[src/rtl/wb_pkg.sv]
// ---------------------------------------------------------------------------
// wb_pkg
// Shared types and helpers for the speculative store write buffer.
//   wb_ctrl_t      per-entry control bits (size, last-uop, committed)
//   size_to_mask   bytes-1 size code -> byte-enable mask
//   range_overlap  do two inclusive byte ranges share any byte
//   range_cover    does range S contain every byte of range L
// Ranges are handled in RANGE_W bits so that addr+size never wraps
// (ADDR_W must be at most RANGE_W-1).
// ---------------------------------------------------------------------------
package wb_pkg;

  localparam int SIZE_W    = 3;
  localparam int MAX_BYTES = 1 << SIZE_W;
  localparam int RANGE_W   = 32;

  typedef struct packed {
    logic [SIZE_W-1:0] size;
    logic              last;
    logic              cmt;
  } wb_ctrl_t;

  function automatic logic [MAX_BYTES-1:0] size_to_mask(input logic [SIZE_W-1:0] size);
    logic [MAX_BYTES-1:0] m;
    m = '0;
    for (int b = 0; b < MAX_BYTES; b++) begin
      if (b <= int'(size)) m[b] = 1'b1;
    end
    return m;
  endfunction

  function automatic logic range_overlap(input logic [RANGE_W-1:0] a_lo,
                                         input logic [SIZE_W-1:0]  a_size,
                                         input logic [RANGE_W-1:0] b_lo,
                                         input logic [SIZE_W-1:0]  b_size);
    logic [RANGE_W-1:0] a_hi;
    logic [RANGE_W-1:0] b_hi;
    a_hi = a_lo + RANGE_W'(a_size);
    b_hi = b_lo + RANGE_W'(b_size);
    return (a_lo <= b_hi) && (b_lo <= a_hi);
  endfunction

  function automatic logic range_cover(input logic [RANGE_W-1:0] s_lo,
                                       input logic [SIZE_W-1:0]  s_size,
                                       input logic [RANGE_W-1:0] l_lo,
                                       input logic [SIZE_W-1:0]  l_size);
    logic [RANGE_W-1:0] s_hi;
    logic [RANGE_W-1:0] l_hi;
    s_hi = s_lo + RANGE_W'(s_size);
    l_hi = l_lo + RANGE_W'(l_size);
    return (s_lo <= l_lo) && (l_hi <= s_hi);
  endfunction

endpackage

[src/rtl/wb_fwd_sel.sv]
// ---------------------------------------------------------------------------
// wb_fwd_sel
// Picks the youngest matching entry of the circular buffer. Age order runs
// backwards from tail: tail-1 is the youngest, tail-DEPTH the oldest.
//   match  in   DEPTH   per-entry "valid and overlaps the load"
//   tail   in   PTR_W   next write slot of the buffer
//   hit    out  1       at least one entry matched
//   idx    out  PTR_W   index of the youngest matching entry (0 if none)
// ---------------------------------------------------------------------------
module wb_fwd_sel
  import wb_pkg::*;
#(
  parameter int DEPTH = 4,
  localparam int PTR_W = $clog2(DEPTH)
) (
  input  logic [DEPTH-1:0] match,
  input  logic [PTR_W-1:0] tail,
  output logic             hit,
  output logic [PTR_W-1:0] idx
);

  logic [PTR_W-1:0] pos;

  // Walk from youngest to oldest; the first match found wins. For k=DEPTH
  // the cast wraps to 0, landing on tail itself, which is the oldest slot
  // when the buffer is full.
  always_comb begin
    hit = 1'b0;
    idx = '0;
    pos = '0;
    for (int k = 1; k <= DEPTH; k++) begin
      pos = tail - PTR_W'(k);
      if (!hit && match[pos]) begin
        hit = 1'b1;
        idx = pos;
      end
    end
  end

endmodule

[src/rtl/wb_buffer_param.sv]
// ---------------------------------------------------------------------------
// wb_buffer_param
// Speculative store write buffer between store execute and the D-cache.
// Stores enter uncommitted, are committed by EIP when their instruction
// retires, drain in program order once committed, and can be squashed by a
// flush while still uncommitted. Loads look up the youngest overlapping store
// for forwarding.
//   clk, rst              clock, synchronous active-high reset
//   enq, i_vld, i_eip, i_addr, i_data, i_size, i_last_uop   store enqueue
//   i_cmp_vld, i_eip_cmp  commit strobe and retiring EIP
//   i_flush               squash every uncommitted entry
//   read                  D-cache pops the head entry
//   i_ld_addr, i_ld_size  load lookup
//   o_en_*                head entry (masked to 0 when head invalid)
//   o_fwd_hit/data/stall  forwarding result
//   empty, full           occupancy flags
// DATA_W must be a multiple of 8 and at most 64; ADDR_W at most 31.
// ---------------------------------------------------------------------------
module wb_buffer_param
  import wb_pkg::*;
#(
  parameter int DEPTH  = 4,
  parameter int ADDR_W = 15,
  parameter int DATA_W = 32,
  parameter int EIP_W  = 32
) (
  input  logic              clk,
  input  logic              rst,
  input  logic              enq,
  input  logic              i_vld,
  input  logic [EIP_W-1:0]  i_eip,
  input  logic [ADDR_W-1:0] i_addr,
  input  logic [DATA_W-1:0] i_data,
  input  logic [SIZE_W-1:0] i_size,
  input  logic              i_last_uop,
  input  logic              i_cmp_vld,
  input  logic [EIP_W-1:0]  i_eip_cmp,
  input  logic              i_flush,
  input  logic              read,
  input  logic [ADDR_W-1:0] i_ld_addr,
  input  logic [SIZE_W-1:0] i_ld_size,
  output logic              o_en_vld,
  output logic [ADDR_W-1:0] o_en_addr,
  output logic [DATA_W-1:0] o_en_data,
  output logic [EIP_W-1:0]  o_en_eip,
  output logic [SIZE_W-1:0] o_en_size,
  output logic              o_en_last,
  output logic              o_fwd_hit,
  output logic [DATA_W-1:0] o_fwd_data,
  output logic              o_fwd_stall,
  output logic              empty,
  output logic              full
);

  localparam int PTR_W  = $clog2(DEPTH);
  localparam int CNT_W  = PTR_W + 1;
  localparam int NBYTES = DATA_W / 8;

  logic [PTR_W-1:0]  head_q, head_d;
  logic [PTR_W-1:0]  tail_q, tail_d;
  logic [CNT_W-1:0]  count_q, count_d;
  logic [DEPTH-1:0]  vld_q, vld_d;
  wb_ctrl_t          ctrl_q [DEPTH];
  wb_ctrl_t          ctrl_d [DEPTH];
  logic [ADDR_W-1:0] addr_q [DEPTH];
  logic [ADDR_W-1:0] addr_d [DEPTH];
  logic [DATA_W-1:0] data_q [DEPTH];
  logic [DATA_W-1:0] data_d [DEPTH];
  logic [EIP_W-1:0]  eip_q  [DEPTH];
  logic [EIP_W-1:0]  eip_d  [DEPTH];

  logic              do_enq;
  logic              do_pop;
  logic              head_vld;
  logic [CNT_W-1:0]  cmt_cnt;

  logic [DEPTH-1:0]   ovl;
  logic               sel_any;
  logic [PTR_W-1:0]   sel_idx;
  logic [RANGE_W-1:0] ld_lo;
  logic [RANGE_W-1:0] sel_lo;
  logic [RANGE_W-1:0] shift_bits;
  logic [NBYTES-1:0]  ld_bmask;
  logic               sel_cover;
  logic [DATA_W-1:0]  fwd_data;

  assign empty    = (count_q == '0);
  assign full     = (count_q == CNT_W'(DEPTH));
  assign head_vld = vld_q[head_q];
  assign o_en_vld = head_vld && ctrl_q[head_q].cmt;
  assign do_pop   = read && o_en_vld;
  assign do_enq   = enq && i_vld && !full && !i_flush;

  assign o_en_addr = head_vld ? addr_q[head_q] : '0;
  assign o_en_data = head_vld ? data_q[head_q] : '0;
  assign o_en_eip  = head_vld ? eip_q[head_q]  : '0;
  assign o_en_size = head_vld ? ctrl_q[head_q].size : '0;
  assign o_en_last = head_vld && ctrl_q[head_q].last;

  // Next-state for pointers and entries. Commit is resolved first so that a
  // flush in the same cycle keeps the entries it just committed; the
  // committed count then tells the flush where the new tail lands. Entries
  // written this cycle are not yet valid, so they never see this commit.
  always_comb begin
    head_d  = head_q;
    tail_d  = tail_q;
    count_d = count_q;
    vld_d   = vld_q;
    ctrl_d  = ctrl_q;
    addr_d  = addr_q;
    data_d  = data_q;
    eip_d   = eip_q;
    cmt_cnt = '0;

    if (i_cmp_vld) begin
      for (int i = 0; i < DEPTH; i++) begin
        if (vld_q[i] && !ctrl_q[i].cmt && (eip_q[i] == i_eip_cmp)) ctrl_d[i].cmt = 1'b1;
      end
    end

    for (int i = 0; i < DEPTH; i++) begin
      if (vld_q[i] && ctrl_d[i].cmt) cmt_cnt = cmt_cnt + CNT_W'(1);
    end

    if (do_pop) begin
      vld_d[head_q]      = 1'b0;
      ctrl_d[head_q].cmt = 1'b0;
      head_d             = head_q + PTR_W'(1);
    end

    if (i_flush) begin
      // Committed entries are contiguous from head, so they all survive and
      // the tail folds back to just past them. A popped entry was counted
      // as committed, which is why the tail is measured from the old head.
      for (int i = 0; i < DEPTH; i++) begin
        if (!ctrl_d[i].cmt) vld_d[i] = 1'b0;
      end
      tail_d  = head_q + cmt_cnt[PTR_W-1:0];
      count_d = cmt_cnt - CNT_W'(do_pop);
    end else begin
      if (do_enq) begin
        vld_d[tail_q]  = 1'b1;
        ctrl_d[tail_q] = '{size: i_size, last: i_last_uop, cmt: 1'b0};
        addr_d[tail_q] = i_addr;
        data_d[tail_q] = i_data;
        eip_d[tail_q]  = i_eip;
        tail_d         = tail_q + PTR_W'(1);
      end
      count_d = count_q + CNT_W'(do_enq) - CNT_W'(do_pop);
    end
  end

  // State registers. Reset clears everything, committed entries included.
  always_ff @(posedge clk) begin
    if (rst) begin
      head_q  <= '0;
      tail_q  <= '0;
      count_q <= '0;
      vld_q   <= '0;
      for (int i = 0; i < DEPTH; i++) begin
        ctrl_q[i] <= '0;
        addr_q[i] <= '0;
        data_q[i] <= '0;
        eip_q[i]  <= '0;
      end
    end else begin
      head_q  <= head_d;
      tail_q  <= tail_d;
      count_q <= count_d;
      vld_q   <= vld_d;
      ctrl_q  <= ctrl_d;
      addr_q  <= addr_d;
      data_q  <= data_d;
      eip_q   <= eip_d;
    end
  end

  assign ld_lo = RANGE_W'(i_ld_addr);

  // Overlap vector over all valid entries, committed or not.
  always_comb begin
    ovl = '0;
    for (int i = 0; i < DEPTH; i++) begin
      ovl[i] = vld_q[i] && range_overlap(RANGE_W'(addr_q[i]), ctrl_q[i].size, ld_lo, i_ld_size);
    end
  end

  wb_fwd_sel #(.DEPTH(DEPTH)) u_fwd_sel (
    .match (ovl),
    .tail  (tail_q),
    .hit   (sel_any),
    .idx   (sel_idx)
  );

  // Forward only when the youngest overlapping store holds every load byte;
  // a partial overlap must stall because older data would be stale. The
  // shift is only meaningful when covered, since ld_lo >= sel_lo then.
  always_comb begin
    sel_lo     = RANGE_W'(addr_q[sel_idx]);
    sel_cover  = range_cover(sel_lo, ctrl_q[sel_idx].size, ld_lo, i_ld_size);
    shift_bits = (ld_lo - sel_lo) << 3;
    ld_bmask   = NBYTES'(size_to_mask(i_ld_size));
    fwd_data   = data_q[sel_idx] >> shift_bits;
    for (int b = 0; b < NBYTES; b++) begin
      if (!ld_bmask[b]) fwd_data[8*b +: 8] = '0;
    end
    o_fwd_hit   = sel_any && sel_cover;
    o_fwd_stall = sel_any && !sel_cover;
    o_fwd_data  = o_fwd_hit ? fwd_data : '0;
  end

endmodule
[config.mk]
export PLATFORM = asap7
export DESIGN_NAME = wb_buffer_param
export DESIGN_NICKNAME = d
export VERILOG_FILES = /design/src/rtl/wb_pkg.sv /design/src/rtl/wb_fwd_sel.sv /design/src/rtl/wb_buffer_param.sv
export SDC_FILE = /design/constraint.sdc
export NUM_CORES = 1
export LEC_CHECK = 0
export ABC_AREA = 1
export BUFFER_PORTS_ARGS = -buffer_cell BUFx2_ASAP7_75t_R
export CAP_MARGIN = 10
export CORE_ASPECT_RATIO = 1.2
export CORE_MARGIN = 1.5
export CORE_UTILIZATION = 45
export CORNER = BC
export DETAILED_ROUTE_END_ITERATION = 12
export GPL_TIMING_DRIVEN = 0
export HOLD_SLACK_MARGIN = 8.0
export SLEW_MARGIN = 5
export SYNTH_ARGS = -nofsm -noshare
export SYNTH_HDL_FRONTEND = slang
export SYNTH_SLANG_ARGS = --single-unit
[constraint.sdc]
# times in ps, capacitances in fF
create_clock -name clk -period 3200 [get_ports clk]
set_input_delay 640 -clock clk [delete_from_list [all_inputs] [get_ports clk]]
set_output_delay 640 -clock clk [all_outputs]
set_load 0.5 [all_outputs]
# --- Word level (Yosys, flattened, before mapping) ---
# Cells that the tools add are included.
op_classes:
  n_eq_ne: 5
  shift: 1
  bitwise_logic: 7
  n_reduce_logical: 49
  n_mux: 92
  n_lt_le_gt_ge: 25
  div: 0
  multipliers: 0
  addsub: 19
op_table:
  columns: ["cell", "count"]
  rows:
  - ["two-way mux 32 bit", 10]
  - ["bitwise mux 128 bit", 2]
  - ["binary-select mux 32 bit (select 2 bit)", 3]
  - ["== test 32 bit", 4]
  - ["<= comparator 15 x 32 -> 1 bit", 4]
  - ["adder 15 x 3 -> 16 bit", 6]
  - ["two-way mux 15 bit", 6]
  - ["demux 32 bit (select 2 bit)", 1]
  - ["<= comparator 15 x 16 -> 1 bit", 4]
  - ["binary-select mux 15 bit (select 2 bit)", 2]
  - ["bitwise mux 60 bit", 1]
  - ["two-way mux 20 bit", 3]
  - ["bitwise mux 20 bit", 2]
  - ["logical AND 1 bit", 36]
  - ["right shift 32 x 32 -> 32 bit", 1]
  - ["demux 15 bit (select 2 bit)", 1]
  - ["two-way mux 1 bit", 28]
  - ["two-way mux 5 bit", 5]
  - ["two-way mux 8 bit", 3]
  - ["binary-select mux 5 bit (select 2 bit)", 2]
  - ["demux 5 bit (select 2 bit)", 2]
  - ["<= comparator 16 bit", 1]
  - ["subtractor 15 x 15 -> 16 bit", 1]
  - ["<= comparator 15 bit", 1]
  - ["28 further kinds", 69]
word_totals:
  ff_bits: 347
  memories: 0
  mem_bits_ro: 0
  inputBits: 140
  latchBits: 0
  ramBits: 0
  output_inout_bits: 120

# --- Depth between registers and ports, before layout ---
# Gate-level depths: netlist of run 1.
logic_depth:
  word_depth: 25
  depth_mapped: 49
  ltp_nobuf: 46

# --- Cells and area by module ---
# Synthesis of run 1 repeated with hierarchy kept, for this count alone.
unflattened:
  cells_unflattened: 3879
  area_unflattened_um2: 443.669
by_module_without_submodules:
  columns: ["module", "area_each_um2", "n_inst", "cells_each", "seq_area_each_um2"]
  rows:
  - ["wb_buffer_param", 438.114, 1, 3824, 101.185]
  - ["wb_fwd_sel", 5.555, 1, 55, 0.000]

# --- Worst setup path before layout of run 1 ---
# Ideal clock, no wire load.
synth_path:
  kind: "input-to-output"
  startpoint: "in i_ld_addr[0]"
  endpoint: "out o_fwd_data[10]"
  setup_slack_ps: 1160.9
  t_arrival_ps: 1399.1
  stages: 47
  cell_sequence: "BUFx4f NAND2x2 NAND2x1 AOI21x1 NOR3x1 NAND3x2 NAND2x1 NAND2x1 NAND2x1 INVx2 NOR2x2 NAND2x1 NOR2x1 OAI21x1 NAND2x1 OAI21x1 NAND2x2 NOR2x1 [11 not listed] FAx1 INVx1 MAJx2 NAND2x2 NOR2x2 NAND2x1 INVx1 OAI21x1 NAND2x1 NAND2x1 NOR2x1 NAND2x1 INVx1 NAND2x1 OAI21x1 NAND3x2 BUFx12f NOR2x2"
synth_via:
  elab_chain_cells: 25
  word_cells_on_any_way: 58
  cone_classes: "add/sub: 3; order compare: 10; shift: 1; mux: 27; bitwise: 1; reduce/logical: 16"
synth_lines:
  columns: ["item", "line", "text"]
  rows:
  - ["start: declaration", "wb_buffer_param.sv:40", "input logic [ADDR_W-1:0] i_ld_addr,"]
  - ["adder 15 x 3 -> 16 bit", "wb_pkg.sv:39, wb_pkg.sv:50", null]
  - ["<= comparator 15 x 32 -> 1 bit", "wb_pkg.sv:40", "return (a_lo <= b_hi) && (b_lo <= a_hi);"]
  - ["logical AND 1 bit", "wb_pkg.sv:40", null]
  - ["logical AND 1 bit", "wb_buffer_param.sv:184", "ovl[i] = vld_q[i] && range_overlap(RANGE_W'(addr_q[i]), ctrl_q[i].size, ld_lo, i_ld_size);"]
  - ["binary-select mux 1 bit (select 2 bit)", "wb_fwd_sel.sv:33", "if (!hit && match[pos]) begin"]
  - ["two-way mux 1 bit (not written as such)", "wb_fwd_sel.sv:33", null]
  - ["two-way mux 1 bit", "wb_fwd_sel.sv:33", null]
  - ["zero test 1 bit", "wb_fwd_sel.sv:33", null]
  - ["[8 not listed]", null, null]
  - ["NOT 2 -> 3 bit (not written as such)", "wb_buffer_param.sv:199, wb_buffer_param.sv:200, wb_buffer_param.sv:203", null]
  - ["binary-select mux 15 bit (select 2 bit) or binary-select mux 5 bit (select 2 bit) (tied branches)", "wb_buffer_param.sv:199, wb_buffer_param.sv:200", null]
  - ["two-way mux 15 bit (not written as such) or two-way mux 5 bit (tied branches) (2 in a row)", "wb_buffer_param.sv:199, wb_buffer_param.sv:200", null]
  - ["adder 15 x 3 -> 16 bit", "wb_pkg.sv:49", "s_hi = s_lo + RANGE_W'(s_size);"]
  - ["<= comparator 16 bit", "wb_pkg.sv:51", "return (s_lo <= l_lo) && (l_hi <= s_hi);"]
  - ["logical AND 1 bit", "wb_pkg.sv:51", null]
  - ["logical AND 1 bit", "wb_buffer_param.sv:207", "o_fwd_hit = sel_any && sel_cover;"]
  - ["two-way mux 32 bit (*)", "wb_buffer_param.sv:209", "o_fwd_data = o_fwd_hit ? fwd_data : '0;"]
  - ["end: declaration", "wb_buffer_param.sv:49", "output logic [DATA_W-1:0] o_fwd_data,"]
# Every way passes the cells marked *; elsewhere a longest branch is shown, timed or not. The select of a mux whose other input is x is not followed.

# --- Worst setup path after layout of run 1 ---
layout_path:
  startpoint: "in i_ld_addr[1]"
  endpoint: "out o_fwd_data[13]"
# The elaborated chain is that of the path after synthesis.

==> impl_metrics.tcl, run 1 <==
set metrics [dict create \
    m3WireLength_mm 8.80 \
    post_drt_wl_per_cell_um 3.56 \
    drc_errors 0 \
    final_common_cell "OA21x2" \
    synthAdderAreaFrac_pct 0.740 \
    max_stage_delay_ps 40 \
    drv_slew 0 \
    stdcell_count 4802 \
    cp-start-kind "input port" \
    hold_class "reg2reg" \
    clkTransAtPathRegs_ps 14 \
    intPower_uw 293 \
    die_height_um 38.7 \
    crit_top_cell "NAND2x1" \
    ctsLongestPathBuffers 3 \
    clock-sinks 347 \
    wirelength_mm 17.1 \
    period_share_pct 69.7 \
    postSynthCellCount 4194 \
    end_kind "output port" \
    ys_types 42 \
    syn_nets 4343 \
    num_vias 40179 \
    max_cap_violations 0 \
    antenna_left 0 \
    synth_xor_area_share_pct 6.23 \
    io_pins 260 \
    tightest_slew_ps 102 \
    min-delay-start "ctrl_q[10]" \
    postCtsSetupRepairBufs 0 \
    ys_top_cells_by_area "DFFHQNx1 (21%), OA21x2 (17%), NAND2x1 (6.8%)" \
    io_buffer_count 248 \
    start_util_pct 45.5 \
    grt_pass1_vias 34532 \
    period_minus_slack_ps 2231 \
    max_freq_mhz 448 \
    dieArea_um2 1270 \
    viasPerCell 8.37 \
    yosys.area_share.simple_pct 24.7 \
    n_antenna_cell 0 \
    final_nets 4612 \
    synth_flop_cell "DFFHQNx1" \
    cts_tree "done" \
    cts_resized 0 \
    hold_viol 0 \
    layout_common_cells "OA21x2 (794), INVx1 (605), BUFx2 (476)" \
    rsz0062_at_grt "no" \
    cellLeakagePower_nw 355 \
    numCtsBuffers 19 \
    track_usage_pct 15.5 \
    syn_area_per_cell_um2 0.114 \
    core_um2 1050 \
    grt_pass1_wl_mm 23.3 \
    fillers 6054 \
    critPathKind "in2out" \
    async_reset_ff_share_pct 0 \
    startpoint "i_ld_addr[1]" \
    power_density_nw_per_um2 902 \
    max-vdd-ir-drop_v 0.000485 \
    htree_num_levels 1 \
    fin_worst_skew_ps 7.41 \
    holdWs_ps 49.7 \
    grt_max_degree 26 \
    seqPwrFrac_pct 36.4 \
    crit_required_ps 2560 \
    dp.final_hpwl_mm 13.9 \
    setup_tns_ps 0 \
    crit_fanout 10 \
    layout-drive-gt1-share_pct 38.2 \
    top_layer "M7" \
    insertion_delay_ps 70 \
    setup_viol 0 \
    synth_comb_area_leader "compound AO/OA/AOI/OAI gates" \
    gp_congestion 0.656 \
    rows 131 \
    dr_wl_m4_mm 1.68 \
    slowest_stage "AOI21x1" \
    drtPass1Iterations 4 \
    p_sw_share_pct 36.7 \
    dp.cells 4770 \
    synth_compound_area_share_pct 37.4 \
    yosysWarnings 1 \
    power.total_uw 464 \
    die_w_um 32.8 \
    synth_top_area_cell "DFFHQNx1" \
    synth-seq-area-share_pct 21.1 \
    rr_startpoint "eip_q[70]" \
    hold_buffers 0 \
    synth-seq-cells 347 \
    syn_area_um2 479 \
    areaGrowthSynthToFinish_pct 7.37 \
    p_sw_uw 170 \
    cts-root-buf "BUFx8" \
    comb_power_share_pct 36.6 \
    grt_overflow 0 \
    status "finished clean" \
    synth_top_area_share_pct 21.1 \
    slew_headroom_pct 68.3 \
    wl_m2_mm 5.84 \
    p_clk_share_pct 26.9 \
    drt_iter0_drc 530 \
    worstPathArrival_ps 1591 \
]
-- kinds of logic after synthesis --
logic type,after synthesis
AO/OA/AOI/OAI,1644
buffers and inverters,867
AND/OR/NAND/NOR,1128
XOR/XNOR,186
flip-flops,347
adder cells (fa/ha/maj),22
-- state kept, by name, summed over array words and instances, names as in the netlist --
| signal | count |
|---|---|
| data_q | 128 |
| eip_q | 128 |
| addr_q | 60 |
| ctrl_q | 20 |
| vld_q | 4 |
| count_q | 3 |
| head_q | 2 |
| tail_q | 2 |
-- Yosys cell counts (69+ instances only) --
cell type  number
OA21x2        794
INVx1         605
NAND2x1       373
DFFHQNx1      347
NOR2x1        331
BUFx2         226
AO22x1        219
OAI21x1       211
AOI21x1       198
AO21x1        182
NAND3x1       138
XOR2x2        129
AND2x2         69
-- critical path, delay by kind of cell --
kind | cells | cell delay, ps
adders and majority gates | 2 | 66
buffers and inverters | 11 | 206
and+or+nand+nor | 26 | 462
AOI/OAI and AO/OA | 8 | 160
-- power by group through the flow --
stage	Combinational (mW)	Sequential [mW]	Clock [mW]
after floorplan	0.140	0.174	0
after global placement	0.168	0.175	0
after CTS	0.169	0.169	0.124
after global routing	0.175	0.169	0.128
after detailed placement	0.168	0.175	0
final	0.170	0.169	0.125
-- per-layer routing --
metal / vias up / GRT usage (%)
M2: 22451 / 32.2
M5: 13 / 4.00
M7: - / 0.413
M1: 14497 / -
M6: 12 / 0.00485
M4: 426 / 3.61
M3: 2780 / 34.5
-- stage by stage --
| step | area (um2) | worst slack (ps) | utilization [%] |
|---|---|---|---|
| after floorplan | 479 | 1161 | - |
| after global placement | 507 | 981 | 48.1 |
| after detailed placement | 507 | 979 | 48.1 |
| after CTS | 514 | 978 | 48.9 |
| after global routing | 514 | 931 | 48.9 |
| final | 514 | 969 | 48.9 |
-- cell type report --
type	instances	area [um2]	share of cell area [%]
tap	328	9.56	1.86
sequential	347	101	19.7
buffer	252	20.1	3.90
clock inverter	4	0.569	0.111
timing repair buffer	248	18.1	3.52
multi-input combinational	2980	331	64.3
inverter	615	27.1	5.27
clock buffer	28	7.09	1.38
-- worst paths after layout --
kind / cells past startpoint / slack, ps / endpoint
max: 47 / 969 / o_fwd_data[13]
min: 2 / 50 / ctrl_q[10]
max reg2reg: 18 / 2786 / count_q[2]
min reg2reg: 2 / 50 / ctrl_q[10]
No activity file was read; power rests on OpenSTA's default activity.
==> run 2, diff against run 1 <==
PLACE_DENSITY = 0.67   (was not set)
clock period = 1950 ps   (was 3200 ps; I/O delays follow)
==> run 2 against run 1 <==
Effect of this change: die area unchanged; clock power rose by 65%; register-to-register slack worse by 1200 ps; first-iteration DRC count grew 0.38%; core utilization about the same; final cell count hardly changed.
==> impl_metrics.tcl, run 2 (synthesized netlist as in run 1, its figures left out) <==
set metrics [dict create \
    areaGrowthSynthToFinish_pct 7.39 \
    worstPathArrival_ps 1338 \
    io_pins 260 \
    final_nets 4612 \
    end_kind "output port" \
    viasPerCell 8.42 \
    min-delay-start "ctrl_q[10]" \
    htree_num_levels 1 \
    gp_congestion 0.705 \
    largest_registers "data_q: 128 flops, eip_q: 128 flops, addr_q: 60 flops" \
    cp-start-kind "input port" \
    crit_required_ps 1560 \
    max_stage_delay_ps 50 \
    cts_resized 0 \
    critPathKind "in2out" \
    hold_depth 2 \
    ctsLongestPathBuffers 3 \
    cts-root-buf "BUFx8" \
    cellLeakagePower_nw 355 \
    setup_viol 0 \
    max_cap_violations 0 \
    max-vdd-ir-drop_v 0.000905 \
    final_common_cell "OA21x2" \
    layout-drive-gt1-share_pct 38.2 \
    p_sw_uw 282 \
    grt_max_degree 27 \
    dieArea_um2 1270 \
    fillers 5912 \
    numCtsBuffers 19 \
    hold_class "reg2reg" \
    hold_viol 0 \
    post_drt_wl_per_cell_um 3.45 \
    core_um2 1050 \
    r2r_slack_ps 1540 \
    start_util_pct 45.5 \
    power.total_uw 761 \
    hold_buffers 0 \
    period_minus_slack_ps 1728 \
    clkTransAtPathRegs_ps 16 \
    num_vias 40443 \
    r2r_cells 18 \
    crit_fanout 10 \
    antenna_left 0 \
    intPower_uw 479 \
    dp.final_hpwl_mm 13.4 \
    die_height_um 38.7 \
    rows 131 \
    tightest_slew_ps 112 \
    io_buffer_count 248 \
    holdWs_ps 50.0 \
    insertion_delay_ps 73 \
    seqPwrFrac_pct 36.4 \
    wirelength_mm 16.6 \
    setup_tns_ps 0 \
    die_w_um 32.8 \
    clock-sinks 347 \
    max_freq_mhz 579 \
    cts_tree "done" \
    power_density_nw_per_um2 1480 \
    rsz0062_at_grt "no" \
    layout_common_cells "OA21x2 (794), INVx1 (605), BUFx2 (474)" \
    p_sw_share_pct 37.1 \
    grt_overflow 0 \
    n_antenna_cell 0 \
    slowest_stage "NOR3x1" \
    postCtsSetupRepairBufs 0 \
    period_share_pct 88.6 \
    track_usage_pct 15.1 \
    min_to "ctrl_q[10]" \
    p_clk_share_pct 27.1 \
    rr_startpoint "eip_q[70]" \
    r2r-end "count_q[2]" \
    status "finished clean" \
    slew_headroom_pct 65.0 \
    fin_worst_skew_ps 8.32 \
    drv_slew 0 \
    crit_top_cell "NAND2x1" \
    drc_errors 0 \
    grt_pass1_vias 34802 \
    comb_power_share_pct 36.6 \
    grt_pass1_wl_mm 22.9 \
    drt_iter0_drc 532 \
    drtPass1Iterations 4 \
]
[run 2: changes by cell type in the layout (fill, tap and decap cells not counted), sizes merged]
| cell | previous run | this run |
|---|---|---|
| INV | 618 | 622 |
| BUF | 528 | 525 |
[run 2: worst max-delay path by stage]
stage                 start              to  slack, ps  depth (start not counted)
6_report       i_ld_addr[1]  o_fwd_data[10]        222                         49
5_1_grt        i_ld_addr[1]  o_fwd_data[10]        185                         47
4_1_cts        i_ld_addr[1]  o_fwd_data[10]        234                         47
3_5_place_dp   i_ld_addr[1]  o_fwd_data[10]        235                         47
3_3_place_gp   i_ld_addr[1]   o_fwd_data[9]        242                         47
2_1_floorplan  i_ld_addr[0]  o_fwd_data[10]        411                         47
[run 2: power groups by stage]
stage | sequential [mW] | clock (mW) | combinational (mW)
2_1_floorplan | 0.286 | 0 | 0.229
5_1_grt | 0.277 | 0.211 | 0.287
3_5_place_dp | 0.287 | 0 | 0.276
3_3_place_gp | 0.287 | 0 | 0.275
4_1_cts | 0.278 | 0.204 | 0.276
6_report | 0.277 | 0.206 | 0.278
[run 2: worst max-delay path: cells and delay by family]
kind | cells | cell delay, ps
buf+inv | 12 | 210
compound gates | 5 | 93
fa+ha+maj | 2 | 68
simple gates | 30 | 515
[run 2: cell type report]
cell class	count	area [um2]	share of cell area [%]
Timing Repair Buffer	248	18.1	3.52
Buffer	252	20.1	3.90
Clock inverter	8	1.06	0.207
Clock buffer	25	6.71	1.30
Sequential cell	347	101	19.7
Tap cell	328	9.56	1.86
Inverter	615	27.1	5.26
Multi-Input combinational cell	2980	331	64.3
[run 2: metrics by stage]
step	setup slack (ps)	utilization, %	instance area [um2]	cells
2_1_floorplan	411	-	479	4194
3_3_place_gp	242	48.1	507	4770
3_5_place_dp	235	48.1	507	4770
4_1_cts	234	48.9	514	4803
5_1_grt	185	48.9	514	4803
6_report	222	48.9	514	4803
[run 2: routing by layer]
layer	vias to the layer above	track usage (%)	wire, um
M6	2	0	4
M5	6	4.62	829
M2	22340	31.2	5300
M4	451	3.85	2010
M1	14498	-	-
M3	3146	33.1	8410
M7	-	0.0176	2
==> run 3, diff against run 2 <==
SYNTH_HIERARCHICAL = 1   (was not set)
SYNTH_MINIMUM_KEEP_SIZE = 0   (was not set)
==> run 3 against run 2 <==
Effect of this change: die area fell by 6.7%; combinational power fell by 27%; final cell count fell by 7.1%; synthesized cell count fell by 7.5%; via count fell by 7.3%; register-to-register slack improved by 81 ps; total power fell by 10%; clock power fell by 3%.
==> impl_metrics.tcl, run 3 <==
set metrics [dict create \
    status "finished clean" \
    gp_congestion 0.668 \
    wl_m2_mm 5.19 \
    drc_errors 0 \
    period_minus_slack_ps 1720 \
    num_vias 37498 \
    postCtsSetupRepairBufs 0 \
    drt_iter0_drc 536 \
    r2r-end "count_q[1]" \
    cp-start-kind "input port" \
    critPathKind "in2out" \
    cts_tree "done" \
    synth_flop_cell "DFFHQNx1" \
    hold_buffers 0 \
    antenna_left 0 \
    rsz0062_at_grt "no" \
    cellLeakagePower_nw 334 \
    start_util_pct 45.6 \
    slew_headroom_pct 67.9 \
    grt_pass1_vias 31781 \
    htree_num_levels 1 \
    rows 126 \
    synthTopCellsByCount "OA21x2 (826), INVx1 (570), DFFHQNx1 (347)" \
    min-delay-start "tail_q[1]" \
    r2r_cells 13 \
    synth-seq-cells 347 \
    dp.final_hpwl_mm 12.3 \
    final_common_cell "OA21x2" \
    cts-root-buf "BUFx8" \
    cts_resized 0 \
    grt_pass1_wl_mm 20.9 \
    async_reset_ff_share_pct 0 \
    syn_area_per_cell_um2 0.114 \
    r2r_slack_ps 1621 \
    die_height_um 37.4 \
    wirelength_mm 15.3 \
    numCtsBuffers 18 \
    clkTransAtPathRegs_ps 19 \
    synth.most_common_cell "OA21x2" \
    io_buffer_count 235 \
    layout_common_cells "OA21x2 (826), INVx1 (570), BUFx2 (466)" \
    crit_top_cell "NAND2x1" \
    viasPerCell 8.40 \
    drtPass1Iterations 6 \
    final_nets 4291 \
    yosysWarnings 33 \
    post_drt_wl_per_cell_um 3.43 \
    areaGrowthSynthToFinish_pct 7.61 \
    end_kind "output port" \
    setup_tns_ps 0 \
    crit_required_ps 1560 \
    synth_top_area_cell "DFFHQNx1" \
    comb_power_share_pct 29.8 \
    layout-drive-gt1-share_pct 40.7 \
    ys_types 47 \
    ys_top_cells_by_area "DFFHQNx1 (23%), OA21x2 (19%), NAND2x1 (5.8%)" \
    p_clk_share_pct 29.1 \
    postSynthCellCount 3879 \
    fin_worst_skew_ps 14.3 \
    period_share_pct 88.2 \
    hold_viol 0 \
    p_sw_uw 229 \
    largest_registers "data_q: 128 flops, eip_q: 128 flops, addr_q: 60 flops" \
    synth-seq-area-share_pct 22.8 \
    grt_max_degree 28 \
    rr_startpoint "head_q[0]" \
    fillers 5461 \
    max_freq_mhz 581 \
    seqPwrFrac_pct 41.1 \
    ctsLongestPathBuffers 3 \
    crit_fanout 10 \
    max_cap_violations 0 \
    drv_slew 0 \
    dr_wl_m4_mm 1.89 \
    power.total_uw 683 \
    io_pins 260 \
    startpoint "i_ld_addr[2]" \
    p_sw_share_pct 33.5 \
    syn_nets 4036 \
    die_w_um 31.7 \
    grt_overflow 0 \
    worstPathArrival_ps 1330 \
    worstSetupEndpoint "o_fwd_data[12]" \
    syn_area_um2 444 \
    clock-sinks 347 \
    slowest_stage "FAx1" \
    multi_input_area_um2 296 \
    setup_viol 0 \
    tightest_slew_ps 103 \
    hold_class "reg2reg" \
    regArea_um2 101 \
    synth_top_area_share_pct 22.8 \
    n_antenna_cell 0 \
    dieArea_um2 1180 \
    core_um2 974 \
    intPower_uw 454 \
    max_stage_delay_ps 46 \
    track_usage_pct 14.8 \
    insertion_delay_ps 79 \
    m3WireLength_mm 7.46 \
    max-vdd-ir-drop_v 0.000768 \
    power_density_nw_per_um2 1430 \
]
-- run 3: changes by cell type after synthesis, moves of 19 or more --
cell,before,now
AO21x1,182,162
NOR2x1,331,291
AOI21x1,198,111
AOI22x1,8,60
INVx1,605,570
OAI21x1,211,161
AND3x1,33,63
OA21x2,794,826
XOR2x2,129,110
NAND3x1,138,44
AO22x1,219,192
NAND2x1,373,296
-- run 3: how the worst min path moves through the flow --
stage                endpoint  slack (ps)  cells after the start
floorplan           ctrl_q[0]          48                      2
global placement    ctrl_q[0]          50                      2
detailed placement  ctrl_q[0]          51                      2
CTS                 ctrl_q[0]          51                      2
global route        ctrl_q[0]          53                      2
finish              tail_q[1]          52                      2
-- run 3: metrics by stage --
stage | cell area (um2) | hold WS [ps] | util [%] | worst slack, ps | std cells
3_5_place_dp | 470 | 50.7 | 48.3 | 247 | 4430
3_3_place_gp | 470 | 50.4 | 48.3 | 249 | 4430
6_report | 477 | 51.6 | 49.0 | 230 | 4462
4_1_cts | 477 | 51.2 | 49.0 | 245 | 4462
5_1_grt | 477 | 53.3 | 49.0 | 202 | 4462
2_1_floorplan | 444 | 48.3 | - | 389 | 3879
-- run 3: power groups by stage --
stage | clock network [mW] | registers (mW) | logic (mW)
after floorplan | 0 | 0.289 | 0.165
after global placement | 0 | 0.290 | 0.200
after detailed placement | 0 | 0.290 | 0.201
after CTS | 0.197 | 0.281 | 0.201
after global routing | 0.203 | 0.281 | 0.209
final | 0.199 | 0.281 | 0.203
-- run 3: layout make-up --
cell class / count / area share, %
Multi-Input combinational cell: 2698 / 61.9
Sequential cell: 347 / 21.2
Inverter: 582 / 5.43
Buffer: 252 / 4.38
Timing Repair Buffer: 235 / 3.59
Tap cell: 316 / 1.93
Clock buffer: 26 / 1.39
Clock inverter: 6 / 0.162
-- run 3: logic make-up after synthesis --
kind of cell / after synthesis / share of synthesized area (%)
AOI/OAI and AO/OA: 1548 / 38.1
adders and majority gates: 41 / 1.49
buffers and inverters: 834 / 10.6
DFF: 347 / 22.8
xor gates and xnor gates: 153 / 5.53
and+or+nand+nor: 956 / 21.5
-- run 3: critical path: cells and delay by family --
family,cells,cell delay (ps)
AND/OR/NAND/NOR,22,394
buffers and inverters,13,290
AO/OA/AOI/OAI,12,166
adder cells (fa/ha/maj),1,46
-- run 3: routing by layer --
| metal | track usage, % | up-vias |
|---|---|---|
| M1 | - | 13445 |
| M2 | 31.9 | 20621 |
| M3 | 31.2 | 3026 |
| M4 | 4.19 | 394 |
| M5 | 4.59 | 10 |
| M6 | 0 | 2 |
| M7 | 0 | - |
